## src/rtl/ms7210_iic_pkg.sv

```systemverilog
// Shared types and constants for the MS7210 IIC master.
// The SCL/SDA level helpers give the bus levels for each state and quarter of a bit.
package ms7210_iic_pkg;

    typedef enum logic [2:0] {
        ST_IDLE,
        ST_START,
        ST_TX_BYTE,
        ST_RX_ACK,
        ST_RESTART,
        ST_RX_BYTE,
        ST_TX_NACK,
        ST_STOP
    } iic_state_e;

    localparam int   BIT_Q = 4;
    localparam int   WR_Q  = 152;
    localparam int   RD_Q  = 192;
    localparam logic ACK   = 1'b0;
    localparam logic NACK  = 1'b1;

    function automatic logic scl_level(input iic_state_e st, input logic [1:0] qtr);
        logic lvl;
        case (st)
            ST_IDLE:  lvl = 1'b1;
            ST_START: lvl = (qtr != 2'd3);
            ST_STOP:  lvl = (qtr != 2'd0);
            default:  lvl = (qtr == 2'd1) || (qtr == 2'd2);
        endcase
        return lvl;
    endfunction

    // 1 means released (pulled up), 0 means driven low.
    function automatic logic sda_level(input iic_state_e st, input logic [1:0] qtr,
                                       input logic tx_bit);
        logic lvl;
        case (st)
            ST_START, ST_RESTART: lvl = (qtr == 2'd0) || (qtr == 2'd1);
            ST_STOP:              lvl = (qtr == 2'd2) || (qtr == 2'd3);
            ST_TX_BYTE:           lvl = tx_bit;
            ST_TX_NACK:           lvl = NACK;
            default:              lvl = 1'b1;
        endcase
        return lvl;
    endfunction

endpackage

```

## src/rtl/ms7210_iic_clk_div.sv

```systemverilog
// Quarter-period divider: counts 0..DIV-1 while enabled and flags the last count.
// Held at zero whenever disabled so every transaction starts on a clean quarter.
module ms7210_iic_clk_div #(
    parameter int DIV = 4
) (
    input  logic clk,
    input  logic rst,
    input  logic en,
    output logic tick
);

    localparam int CW = (DIV > 1) ? $clog2(DIV) : 1;

    logic [CW-1:0] cnt_q;

    assign tick = en && (cnt_q == CW'(DIV - 1));

    always_ff @(posedge clk or posedge rst) begin
        if (rst) begin
            cnt_q <= '0;
        end else if (!en || tick) begin
            cnt_q <= '0;
        end else begin
            cnt_q <= cnt_q + CW'(1);
        end
    end

endmodule

```

## src/rtl/ms7210_iic_master.sv

```systemverilog
// Byte-level IIC master for the MS7210: one 16-bit-address write or read per trigger.
// SCL is push-pull, SDA is open-drain through sda_oe; all bus outputs are registered.
module ms7210_iic_master
    import ms7210_iic_pkg::*;
#(
    parameter int CLK_FREQ = 50_000_000,
    parameter int IIC_FREQ = 400_000
) (
    input  logic        clk,
    input  logic        rst,
    input  logic [7:0]  device_id,
    input  logic        iic_trig,
    input  logic        w_r,
    input  logic [15:0] addr,
    input  logic [7:0]  data_in,
    output logic        busy,
    output logic [7:0]  data_out,
    output logic        byte_over,
    output logic        ack_err,
    output logic        scl,
    output logic        sda_out,
    output logic        sda_oe,
    input  logic        sda_in
);

    localparam int         DIV    = CLK_FREQ / (4 * IIC_FREQ);
    localparam logic [1:0] LAST_Q = 2'(BIT_Q - 1);

    iic_state_e  state_q, state_d;
    logic [1:0]  qtr_q, qtr_d;
    logic [2:0]  bit_q, bit_d;
    logic [1:0]  byte_q, byte_d;
    logic [7:0]  sh_q, sh_d;
    logic [7:0]  rx_q, rx_d;
    logic [7:0]  dev_q, dev_d;
    logic        wr_q, wr_d;
    logic [15:0] addr_q, addr_d;
    logic [7:0]  wdata_q, wdata_d;
    logic        busy_q, busy_d;
    logic        ack_err_q, ack_err_d;
    logic        byte_over_q, byte_over_d;
    logic [7:0]  data_out_q, data_out_d;
    logic        scl_q, sda_oe_q, sda_out_q;
    logic        sda_lvl_d;
    logic        tick;
    logic [1:0]  byte_nx;
    logic [7:0]  next_tx;

    ms7210_iic_clk_div #(.DIV(DIV)) u_clk_div (
        .clk  (clk),
        .rst  (rst),
        .en   (busy_q),
        .tick (tick)
    );

    // Byte 3 is only reached through RX_ACK on writes; the read address is loaded by RESTART.
    assign byte_nx = byte_q + 2'd1;
    always_comb begin
        case (byte_nx)
            2'd1:    next_tx = addr_q[15:8];
            2'd2:    next_tx = addr_q[7:0];
            2'd3:    next_tx = wdata_q;
            default: next_tx = dev_q;
        endcase
    end

    always_comb begin
        state_d     = state_q;
        qtr_d       = qtr_q;
        bit_d       = bit_q;
        byte_d      = byte_q;
        sh_d        = sh_q;
        rx_d        = rx_q;
        dev_d       = dev_q;
        wr_d        = wr_q;
        addr_d      = addr_q;
        wdata_d     = wdata_q;
        busy_d      = busy_q;
        ack_err_d   = ack_err_q;
        byte_over_d = 1'b0;
        data_out_d  = data_out_q;

        if (state_q == ST_IDLE) begin
            if (iic_trig) begin
                dev_d     = device_id;
                wr_d      = w_r;
                addr_d    = addr;
                wdata_d   = data_in;
                busy_d    = 1'b1;
                ack_err_d = 1'b0;
                state_d   = ST_START;
                qtr_d     = '0;
                bit_d     = '0;
                byte_d    = '0;
            end
        end else if (tick) begin
            // Leaving q1 is the entry into q2, where SDA is sampled.
            if (qtr_q == 2'd1) begin
                if (state_q == ST_RX_ACK && sda_in != ACK) ack_err_d = 1'b1;
                if (state_q == ST_RX_BYTE) rx_d = {rx_q[6:0], sda_in};
            end
            qtr_d = qtr_q + 2'd1;
            if (qtr_q == LAST_Q) begin
                case (state_q)
                    ST_START: begin
                        state_d = ST_TX_BYTE;
                        sh_d    = dev_q;
                        bit_d   = '0;
                        byte_d  = '0;
                    end
                    ST_TX_BYTE: begin
                        if (bit_q == 3'd7) begin
                            state_d = ST_RX_ACK;
                        end else begin
                            bit_d = bit_q + 3'd1;
                            sh_d  = {sh_q[6:0], 1'b0};
                        end
                    end
                    ST_RX_ACK: begin
                        if (ack_err_q) begin
                            state_d = ST_STOP;
                        end else if (wr_q && byte_q == 2'd3) begin
                            state_d     = ST_STOP;
                            byte_over_d = 1'b1;
                        end else if (!wr_q && byte_q == 2'd2) begin
                            state_d = ST_RESTART;
                            byte_d  = 2'd3;
                        end else if (!wr_q && byte_q == 2'd3) begin
                            state_d = ST_RX_BYTE;
                            bit_d   = '0;
                        end else begin
                            state_d = ST_TX_BYTE;
                            byte_d  = byte_nx;
                            sh_d    = next_tx;
                            bit_d   = '0;
                        end
                    end
                    ST_RESTART: begin
                        state_d = ST_TX_BYTE;
                        sh_d    = {dev_q[7:1], 1'b1};
                        bit_d   = '0;
                    end
                    ST_RX_BYTE: begin
                        if (bit_q == 3'd7) state_d = ST_TX_NACK;
                        else               bit_d   = bit_q + 3'd1;
                    end
                    ST_TX_NACK: begin
                        state_d     = ST_STOP;
                        byte_over_d = 1'b1;
                        data_out_d  = rx_q;
                    end
                    default: begin
                        state_d = ST_IDLE;
                        busy_d  = 1'b0;
                    end
                endcase
            end
        end
    end

    assign sda_lvl_d = sda_level(state_d, qtr_d, sh_d[7]);

    always_ff @(posedge clk or posedge rst) begin
        if (rst) begin
            state_q     <= ST_IDLE;
            qtr_q       <= '0;
            bit_q       <= '0;
            byte_q      <= '0;
            sh_q        <= '0;
            rx_q        <= '0;
            dev_q       <= '0;
            wr_q        <= 1'b0;
            addr_q      <= '0;
            wdata_q     <= '0;
            busy_q      <= 1'b0;
            ack_err_q   <= 1'b0;
            byte_over_q <= 1'b0;
            data_out_q  <= '0;
            scl_q       <= 1'b1;
            sda_oe_q    <= 1'b0;
            sda_out_q   <= 1'b1;
        end else begin
            state_q     <= state_d;
            qtr_q       <= qtr_d;
            bit_q       <= bit_d;
            byte_q      <= byte_d;
            sh_q        <= sh_d;
            rx_q        <= rx_d;
            dev_q       <= dev_d;
            wr_q        <= wr_d;
            addr_q      <= addr_d;
            wdata_q     <= wdata_d;
            busy_q      <= busy_d;
            ack_err_q   <= ack_err_d;
            byte_over_q <= byte_over_d;
            data_out_q  <= data_out_d;
            scl_q       <= scl_level(state_d, qtr_d);
            sda_oe_q    <= ~sda_lvl_d;
            sda_out_q   <= sda_lvl_d;
        end
    end

    assign busy      = busy_q;
    assign data_out  = data_out_q;
    assign byte_over = byte_over_q;
    assign ack_err   = ack_err_q;
    assign scl       = scl_q;
    assign sda_oe    = sda_oe_q;
    assign sda_out   = sda_out_q;

endmodule

```

## config.mk

```make
export PLATFORM = ihp-sg13g2
export DESIGN_NAME = ms7210_iic_master
export DESIGN_NICKNAME = d
export VERILOG_FILES = /design/src/rtl/ms7210_iic_pkg.sv /design/src/rtl/ms7210_iic_clk_div.sv /design/src/rtl/ms7210_iic_master.sv
export SDC_FILE = /design/constraint.sdc
export NUM_CORES = 1
export LEC_CHECK = 0
export BUFFER_PORTS_ARGS = -buffer_cell sg13g2_buf_4
export CORE_MARGIN = 24
export CORE_UTILIZATION = 50
export DETAILED_ROUTE_END_ITERATION = 7
export GPL_ROUTABILITY_DRIVEN = 1
export GPL_TIMING_DRIVEN = 0
export PLACE_DENSITY = 0.75
export SLEW_MARGIN = 10
export SYNTH_ARGS = -nofsm -noshare
export SYNTH_HDL_FRONTEND = slang
export SYNTH_SLANG_ARGS = --single-unit
```

## constraint.sdc

```tcl
create_clock -name clk -period 1.8 [get_ports clk]
set_input_delay 0.18 -clock clk [delete_from_list [all_inputs] [get_ports clk]]
set_output_delay 0.18 -clock clk [all_outputs]
set_load 0.02 [all_outputs]
```

==> impl_metrics.tcl, run 1 <==
set metrics [dict create \
    overflow 0 \
    switching_power_uw 773 \
    p_seq_frac 0.638 \
    drt-total-wl_mm 12.7 \
    synth_common_cells "dfrbpq_1, mux2_1, a22oi_1, inv_1, o21ai_1" \
    worst_pin_slew_ns 0.345 \
    hold_depth 2 \
    rows 30 \
    drive_above_1_share 0.197 \
    crit_path_end_kind "flop" \
    crit_family "compound AO/OA/AOI/OAI gates" \
    seq_area_sq_um 3820 \
    setup_viol 0 \
    max_freq_ghz 0.597 \
    switching_share 0.171 \
    num_vias 2824 \
    areaGrowthSynthToFinish_pct 19.8 \
    synthFlopType "dfrbpq_1" \
    path_max_fanout 8 \
    antenna_cells 0 \
    slew_violations 0 \
    synth-warning-count 1 \
    dp_hpwl_mm 10.1 \
    die_h_microns 166 \
    syn_area_per_cell_sq_um 20.6 \
    min_from "addr[7]" \
    slew_headroom 0.862 \
    gp_congestion 0.473 \
    status "complete, but fails checks" \
    fp.dieW_microns 166 \
    p_per_area_nw_per_um2 545 \
    clk_transition_reported_paths_ns 0.03 \
    clk_path_buf_depth 2 \
    tap_cells 0 \
    min_to "addr_q[7]" \
    timing.final.crit_share 0.931 \
    cpPeakStageDelay_ns 0.24 \
    core_area_sq_um 13300 \
    violations "fanout limit" \
    dr.pass1.iters 4 \
    antenna_found_initial 0 \
    ctsHtreeMaxLevel 4 \
    fin_skew_ns 0.00530 \
    hold_ws_ns 0.0375 \
    syn_nets 373 \
    synth.distinct_cells 31 \
    drt-wirelength-per-cell_microns 29.0 \
    cp-start-kind "flop" \
    rr_worst_depth 9 \
    post-place-ws_ns -0.0460 \
    ant_nets 0 \
    avgViaCountPerCell 6.46 \
    syn_inst 336 \
    cap_violations 0 \
    clk_latency_ns 0.33 \
    place.port_buffers 50 \
    dp.cells 414 \
    synthTopCellsByArea "dfrbpq_1, mux2_1, a22oi_1" \
    grt_pass1_wl_mm 19.7 \
    r2r-start "u_clk_div.cnt_q[0]" \
    required_ns 1.99 \
    critPathKind "flop to flop" \
    root_buffer "buf_4" \
    comb_power_share 0.115 \
    setup_tns_ns 0 \
    min_path_type "input pin to flop" \
    clock-sinks 78 \
    rsz0062_at_grt "false" \
    grt_max_degree 17 \
    yosysTopAreaCellShare 0.551 \
    nets 474 \
    synth.cell_area_sq_um 6940 \
    placed_area_sq_um 7870 \
    drt_iter0_drc 121 \
    io_pins 51 \
    peakVddDrop_v 0.0115 \
    finalCriticalPeriod_ns 1.68 \
    yosysMostFrequentCell "dfrbpq_1" \
    crit_chain "nand2b_2 > or4_1 > buf_4 > buf_1 > a21o_1 > a221oi_1 > buf_1 > a22oi_1 > o21ai_1" \
    cts_tree "built" \
    path_common_cell "buf_1" \
    die_area_sq_um 27500 \
    multi_input_area_sq_um 2800 \
    num-fill-cells 635 \
    ys_seq_elements 78 \
    path_buf_inv 3 \
    p_clk_frac 0.247 \
    grt_pass1_vias 3046 \
    drv_fanout 1 \
    drc 0 \
    synth.yosys.seq_area_share 0.551 \
    fin_area_sq_um 8310 \
    grt_usage 0.0621 \
    rrSetupSlack_ns 0.12 \
    r2r-end "byte_q[0]" \
    layout.cells.non_filler 437 \
    p_leak_uw 0.378 \
    internal-power_uw 3760 \
    hold_viol 0 \
    arrival_ns 1.87 \
    synth_top_cell_by_area "dfrbpq_1" \
    start_util 0.520 \
    setup_ws_ns 0.124 \
    cp_slowest_cell "dfrbpq_1" \
    cts_buffers 17 \
]
==> per-stage QoR <==
step / total power [uW] / util
6_report: 4530 / 0.623
5_1_grt: 4690 / 0.623
4_1_cts: 4560 / 0.621
3_5_place_dp: 3430 / 0.590
3_3_place_gp: 3410 / 0.575
2_1_floorplan: 3250 / -
==> flip-flops by register name (all words and copies together), names as in the netlist, 2 cells and up <==
name / cells
sh_q: 8
data_out: 8
rx_q: 8
addr_q: 16
state_q: 3
qtr_q: 2
wdata_q: 8
dev_q: 8
u_clk_div.cnt_q: 5
byte_q: 2
bit_q: 3
==> area by class of cell <==
class                           instances  area share
Inverter                               20      0.0133
Multi-Input combinational cell        223       0.336
Clock inverter                          2     0.00131
Clock buffer                           17      0.0472
Buffer                                 15      0.0260
Sequential cell                        78       0.460
Timing Repair Buffer                   82       0.116
==> how the worst max path moves through the flow <==
stage | from | to | slack, ns | cells past startpoint
5_1_grt | u_clk_div.cnt_q[0] | byte_q[0] | 0.02 | 9
3_5_place_dp | state_q[0] | bit_q[2] | -0.05 | 10
4_1_cts | state_q[0] | wdata_q[3] | 0.07 | 9
3_3_place_gp | rst | u_clk_div.cnt_q[0] | -0.42 | 2
6_report | u_clk_div.cnt_q[0] | byte_q[0] | 0.12 | 9
2_1_floorplan | rst | ack_err | 0.06 | 1
==> power groups by stage <==
stage | registers (uW) | clock network (uW) | logic (uW)
2_1_floorplan | 2880 | 0 | 373
3_3_place_gp | 2920 | 0 | 491
3_5_place_dp | 2910 | 0 | 520
4_1_cts | 2890 | 1140 | 523
5_1_grt | 2920 | 1200 | 571
6_report | 2890 | 1120 | 523
==> layout by cell type, fill, tap and decap left out, types with 7 or more instances in the layout <==
cell	synthesis	routed
buf_8	6	22
a21oi_1	15	15
dfrbpq_1	78	78
mux2_1	65	65
nand2_1	11	11
buf_1	7	36
nand2b_1	7	7
inv_1	19	21
nand3_1	8	8
a22oi_1	28	28
nor2_1	12	12
o21ai_1	19	19
a21o_1	8	8
buf_4	1	52
==> worst register-to-register path: stages, from the launching register on <==
cell	delay (ns)
dfrbpq_1	0.24
nand2b_2	0.18
or4_1	0.24
buf_4	0.10
buf_1	0.15
a21o_1	0.14
a221oi_1	0.18
buf_1	0.13
a22oi_1	0.06
o21ai_1	0.12
==> what timing repair did <==
item	in CTS	in global routing
setup buffers	2	2
pin swaps	0	1
gates resized for setup	1	2
hold buffers	0	0
endpoints found under the hold margin	0	0
endpoints found under the setup margin	10	16
==> per-layer routing <==
| layer | track usage | wire, microns |
|---|---|---|
| Metal5 | 0 | 0 |
| Metal4 | 0 | 450 |
| Metal3 | 0.101 | 5610 |
| Metal2 | 0.153 | 6630 |
==> logic make-up after synthesis <==
kind of cell,synth area share
and+or+nand+nor,0.114
muxes,0.170
DFF,0.551
xor gates and xnor gates,0.00419
buffers and inverters,0.0471
AOI/OAI and AO/OA,0.113
Power figures use the tool's default switching activity.
==> run 2, diff against run 1 <==
--- a/config.mk
+++ b/config.mk
@@ -5,6 +5,7 @@
 export SDC_FILE = /design/constraint.sdc
 export NUM_CORES = 1
 export LEC_CHECK = 0
+export ABC_AREA = 1
 export BUFFER_PORTS_ARGS = -buffer_cell sg13g2_buf_4
 export CORE_MARGIN = 24
 export CORE_UTILIZATION = 50
==> impl_metrics.tcl, run 2 <==
set metrics [dict create \
    synth_top_cell_by_area "dfrbpq_1" \
    cpPeakStageDelay_ns 0.23 \
    min_path_type "input pin to flop" \
    switching_power_uw 466 \
    top_register "addr_q" \
    core_area_sq_um 13200 \
    rr_worst_depth 14 \
    clk_path_buf_depth 2 \
    rrSetupSlack_ns 0.18 \
    die_h_microns 164 \
    layout.cells.most_common_list "nand2_1, dfrbpq_1, buf_4" \
    synth.distinct_cells 24 \
    start_util 0.514 \
    grt_max_degree 17 \
    syn_nets 427 \
    antenna_cells 0 \
    multi_input_area_sq_um 2600 \
    finalCriticalPeriod_ns 1.62 \
    dp.cells 462 \
    cp_slowest_cell "dfrbpq_1" \
    layout.cells.non_filler 481 \
    ctsHtreeMaxLevel 4 \
    r2r-start "state_q[0]" \
    cts_setup_buffers 0 \
    yosysTopAreaCellShare 0.565 \
    yosysMostFrequentCell "nand2_1" \
    drt-wirelength-per-cell_microns 24.6 \
    num-fill-cells 669 \
    fin_skew_ns 0.00620 \
    critPathCapture "sda_out" \
    peakVddDrop_v 0.00654 \
    largest_reg_flops 16 \
    drc 0 \
    crit_path_end_kind "flop" \
    slew_headroom 0.864 \
    clk_latency_ns 0.33 \
    timing.final.crit_share 0.899 \
    drv_fanout 1 \
    required_ns 2.00 \
    synth_common_cells "nand2_1, dfrbpq_1, mux2_1, inv_1, nand3_1" \
    synth.cell_area_sq_um 6770 \
    antenna_found_initial 0 \
    io_pins 51 \
    grt_pass1_vias 3000 \
    syn_inst 390 \
    drive_above_1_share 0.235 \
    drt_iter0_drc 162 \
    die_area_sq_um 27000 \
    comb_power_share 0.021 \
    layout_commonest_cell "nand2_1" \
    crit_start "state_q[0]" \
    slew_violations 0 \
    hold_viol 0 \
    root_buffer "buf_4" \
    violations "fanout limit" \
    ant_nets 0 \
    cts_resized 0 \
    setup_viol 0 \
    nets 518 \
    cap_violations 0 \
    rows 30 \
    clk_transition_reported_paths_ns 0.03 \
    synth-warning-count 1 \
    switching_share 0.133 \
    syn_area_per_cell_sq_um 17.4 \
    areaGrowthSynthToFinish_pct 19.0 \
    clock-sinks 78 \
    p_clk_frac 0.317 \
    max_freq_ghz 0.618 \
    p_leak_uw 0.373 \
    min_from "sda_in" \
    seq_area_sq_um 3820 \
    setup_tns_ns 0 \
    synth.yosys.seq_area_share 0.565 \
    drt-total-wl_mm 11.9 \
    path_max_fanout 8 \
    dp_hpwl_mm 9.47 \
    fp.dieW_microns 164 \
    r2r-end "sda_out" \
    avgViaCountPerCell 5.84 \
    cts_buffers 17 \
    tap_cells 0 \
    p_seq_frac 0.662 \
    dr.pass1.iters 4 \
    cp-start-kind "flop" \
    worst_pin_slew_ns 0.341 \
    rsz0062_at_grt "false" \
    grt_usage 0.0636 \
    gp_congestion 0.482 \
    cts_hold_buf 0 \
    p_per_area_nw_per_um2 434 \
    critPathKind "flop to flop" \
    synthFlopType "dfrbpq_1" \
    synthTopCellsByArea "dfrbpq_1, mux2_1, nand2_1" \
    grt_pass1_wl_mm 19.3 \
    crit_chain "nor2_2 > nand2_1 > nand2_2 > buf_1 > inv_1 > o21ai_1 > nand3_1 > buf_4 > buf_1 > nand2_2 > nand2_2 > nor2_2 > nor2_2 > a21oi_1" \
    num_vias 2808 \
    internal-power_uw 3030 \
    place.port_buffers 50 \
    overflow 0 \
    status "complete, but fails checks" \
    cts_tree "built" \
    ys_seq_elements 78 \
    arrival_ns 1.82 \
]
==> run 2: power by group through the flow <==
stage / registers, uW / clock network (uW) / logic, uW
after floorplan: 2340 / 0 / 16.8
after global placement: 2340 / 0 / 64.6
after detailed placement: 2340 / 0 / 74.2
after CTS: 2310 / 1130 / 74.5
after global routing: 2310 / 1200 / 80.3
final: 2310 / 1110 / 73.4
==> run 2: metrics by stage <==
stage               total power [uW]   util  hold slack [ns]  worst slack (ns)  cell area, sq um
floorplan                       2360      -            0.258            0.0576              6770
global placement                2410  0.569            0.276            -0.431              7490
detailed placement              2410  0.581            0.282             0.207              7650
CTS                             3520  0.612           0.0171             0.186              8060
global route                    3590  0.612          0.00111            0.0507              8060
finish                          3490  0.612           0.0302             0.182              8060
==> run 2: final cells by class <==
class	instances	area share
Inverter	43	0.0311
Multi-Input combinational cell	260	0.323
Clock buffer	17	0.0486
Sequential cell	78	0.474
Buffer	9	0.0117
Timing Repair Buffer	72	0.110
Clock inverter	2	0.00135
==> run 2: worst min path at each step <==
| stage | endpoint | slack [ns] | depth (start not counted) |
|---|---|---|---|
| global route | dev_q[2] | 0.001 | 2 |
| global placement | u_clk_div.cnt_q[0] | 0.28 | 1 |
| CTS | ack_err | 0.02 | 3 |
| finish | ack_err | 0.03 | 3 |
| floorplan | u_clk_div.cnt_q[0] | 0.26 | 1 |
| detailed placement | rx_q[7] | 0.28 | 2 |
==> run 2: worst max-delay path: cells and delay by family, from the launching register on <==
family,cells,cell delay (ns)
and+or+nand+nor,8,0.60
buffers and inverters,4,0.53
DFF,1,0.23
AOI/OAI and AO/OA,2,0.12
==> run 2: logic make-up (layout without fill, tap and decap cells) <==
logic type / after synthesis / in the layout / share of synthesized area
and+or+nand+nor: 182 / 182 / 0.224
AOI/OAI and AO/OA: 39 / 39 / 0.0554
buffers and inverters: 52 / 143 / 0.0509
muxes: 39 / 39 / 0.105
DFF: 78 / 78 / 0.565
==> run 2: metal layers <==
| layer | vias to the layer above | wire length [microns] | GRT usage |
|---|---|---|---|
| Metal5 | - | 6 | 0 |
| Metal4 | 2 | 301 | 0.000508 |
| Metal3 | 52 | 5250 | 0.104 |
| Metal2 | 1248 | 6290 | 0.156 |
| Metal1 | 1506 | - | - |
==> run 3, diff against run 2 <==
--- a/config.mk
+++ b/config.mk
@@ -11,7 +11,7 @@
 export CORE_UTILIZATION = 50
 export DETAILED_ROUTE_END_ITERATION = 7
 export GPL_ROUTABILITY_DRIVEN = 1
-export GPL_TIMING_DRIVEN = 0
+export GPL_TIMING_DRIVEN = 1
 export PLACE_DENSITY = 0.75
 export SLEW_MARGIN = 10
 export SYNTH_ARGS = -nofsm -noshare
==> impl_metrics.tcl, run 3 (same netlist as run 2, synthesis figures left out) <==
set metrics [dict create \
    status "complete, but fails checks" \
    violations "fanout limit" \
    fin_skew_ns 0.00581 \
    worst_pin_slew_ns 0.358 \
    p_clk_frac 0.317 \
    switching_share 0.133 \
    min_path_type "input pin to flop" \
    place.port_buffers 50 \
    wl_metal3_mm 4.78 \
    ctsHtreeMaxLevel 4 \
    grt_pass1_wl_mm 19.0 \
    die_area_sq_um 27000 \
    path_max_fanout 7 \
    clk_latency_ns 0.33 \
    layout.cells.most_common_list "nand2_1, dfrbpq_1, buf_4" \
    slew_violations 0 \
    fp.dieW_microns 164 \
    grt_max_degree 17 \
    core_area_sq_um 13200 \
    crit_family "simple AND/OR/NAND/NOR gates" \
    areaGrowthSynthToFinish_pct 18.7 \
    overflow 0 \
    crit_start "busy" \
    p_per_area_nw_per_um2 435 \
    critPathKind "flop to flop" \
    timing.final.crit_share 0.789 \
    clk_path_buf_depth 2 \
    path_buf_inv 1 \
    finalCriticalPeriod_ns 1.42 \
    wl_metal4_microns 359 \
    drc 0 \
    cp-start-kind "flop" \
    drt_iter0_drc 212 \
    dr.pass1.iters 7 \
    clock-sinks 78 \
    num-fill-cells 678 \
    num_vias 2805 \
    drt-metal2-wl_mm 6.49 \
    root_buffer "buf_4" \
    layout_commonest_cell "nand2_1" \
    antenna_cells 0 \
    drv_fanout 1 \
    p_seq_frac 0.662 \
    arrival_ns 1.62 \
    die_h_microns 164 \
    antenna_found_initial 0 \
    top_register "addr_q" \
    crit_chain "inv_2 > nor2_1 > nand3_1 > nand2_1 > nand2b_2 > nor2_2 > nand3_1 > nand2_1 > nand2_2 > a21oi_1" \
    grt_pass1_vias 3027 \
    hold_viol 0 \
    cpPeakStageDelay_ns 0.34 \
    hold_ws_ns 0.0358 \
    crit_path_end_kind "flop" \
    cts_buffers 17 \
    min_from "w_r" \
    ant_nets 0 \
    comb_power_share 0.021 \
    io_pins 51 \
    rrSetupSlack_ns 0.38 \
    drt-total-wl_mm 11.6 \
    start_util 0.514 \
    setup_viol 0 \
    cp_slowest_cell "nand3_1" \
    required_ns 2.00 \
    largest_reg_flops 16 \
    dp_hpwl_mm 9.31 \
    nets 518 \
    tap_cells 0 \
    cts_setup_buffers 0 \
    route.top_layer_used "Metal4" \
    max_freq_ghz 0.704 \
    p_leak_uw 0.372 \
    setup_tns_ns 0 \
    drt-wirelength-per-cell_microns 24.2 \
    gp_congestion 0.481 \
    peakVddDrop_v 0.00663 \
    grt_usage 0.0629 \
    clk_transition_reported_paths_ns 0.04 \
    slew_headroom 0.857 \
    r2r-start "busy" \
    cap_violations 0 \
    switching_power_uw 466 \
    cts_tree "built" \
    internal-power_uw 3030 \
    rows 30 \
    drive_above_1_share 0.220 \
    avgViaCountPerCell 5.83 \
    rsz0062_at_grt "false" \
]
[run 3: tightest hold or removal path: stages]
cell     delay (ns)
buf_4          0.06
nor2_1         0.06
a21oi_1        0.03
[run 3: layout make-up]
cell class | count | area (sq um) | share of cell area
inverters | 43 | 250 | 0.0312
multi-input cells | 260 | 2600 | 0.324
flip-flops and latches | 78 | 3820 | 0.476
clock inverters | 2 | 10.9 | 0.00135
repair buffers | 81 | 960 | 0.119
clock buffers | 17 | 392 | 0.0488
[run 3: through the flow]
stage | area [sq um] | cells | power [uW] | utilization | setup slack, ns
after floorplan | 6770 | 390 | 2360 | - | 0.0576
after global placement | 7620 | 461 | 2410 | 0.578 | 0.449
after detailed placement | 7620 | 461 | 2410 | 0.578 | 0.398
after CTS | 8020 | 480 | 3520 | 0.609 | 0.376
after global routing | 8040 | 481 | 3600 | 0.610 | 0.259
final | 8040 | 481 | 3490 | 0.610 | 0.379
[run 3: timing repair]
item                                   CTS  global route
hold buffers                             0             1
endpoints found under the hold margin    0             1
setup endpoints to repair                0             0
resized for setup                        0             0
[run 3: worst paths after layout]
path,cells after the start,end
worst min register to register,2,rx_q[7]
worst max-delay path,10,sda_oe
max in group asynchronous,4,addr_q[4]
min in group asynchronous,3,data_out[2]
worst min-delay path,3,wr_q
worst max register to register,10,sda_oe
[run 3: routing by layer]
| metal | GRT usage | up-vias |
|---|---|---|
| Metal5 | 0 | - |
| Metal3 | 0.0924 | 48 |
| Metal1 | - | 1515 |
| Metal2 | 0.165 | 1242 |
| Metal4 | 0.00254 | 0 |
[run 3: power by group through the flow]
| stage | registers (uW) | logic, uW | clock network (uW) |
|---|---|---|---|
| 6_report | 2310 | 73.3 | 1110 |
| 4_1_cts | 2310 | 73.3 | 1130 |
| 3_3_place_gp | 2340 | 71.9 | 0 |
| 3_5_place_dp | 2340 | 72.9 | 0 |
| 5_1_grt | 2310 | 80.3 | 1210 |
| 2_1_floorplan | 2340 | 16.8 | 0 |
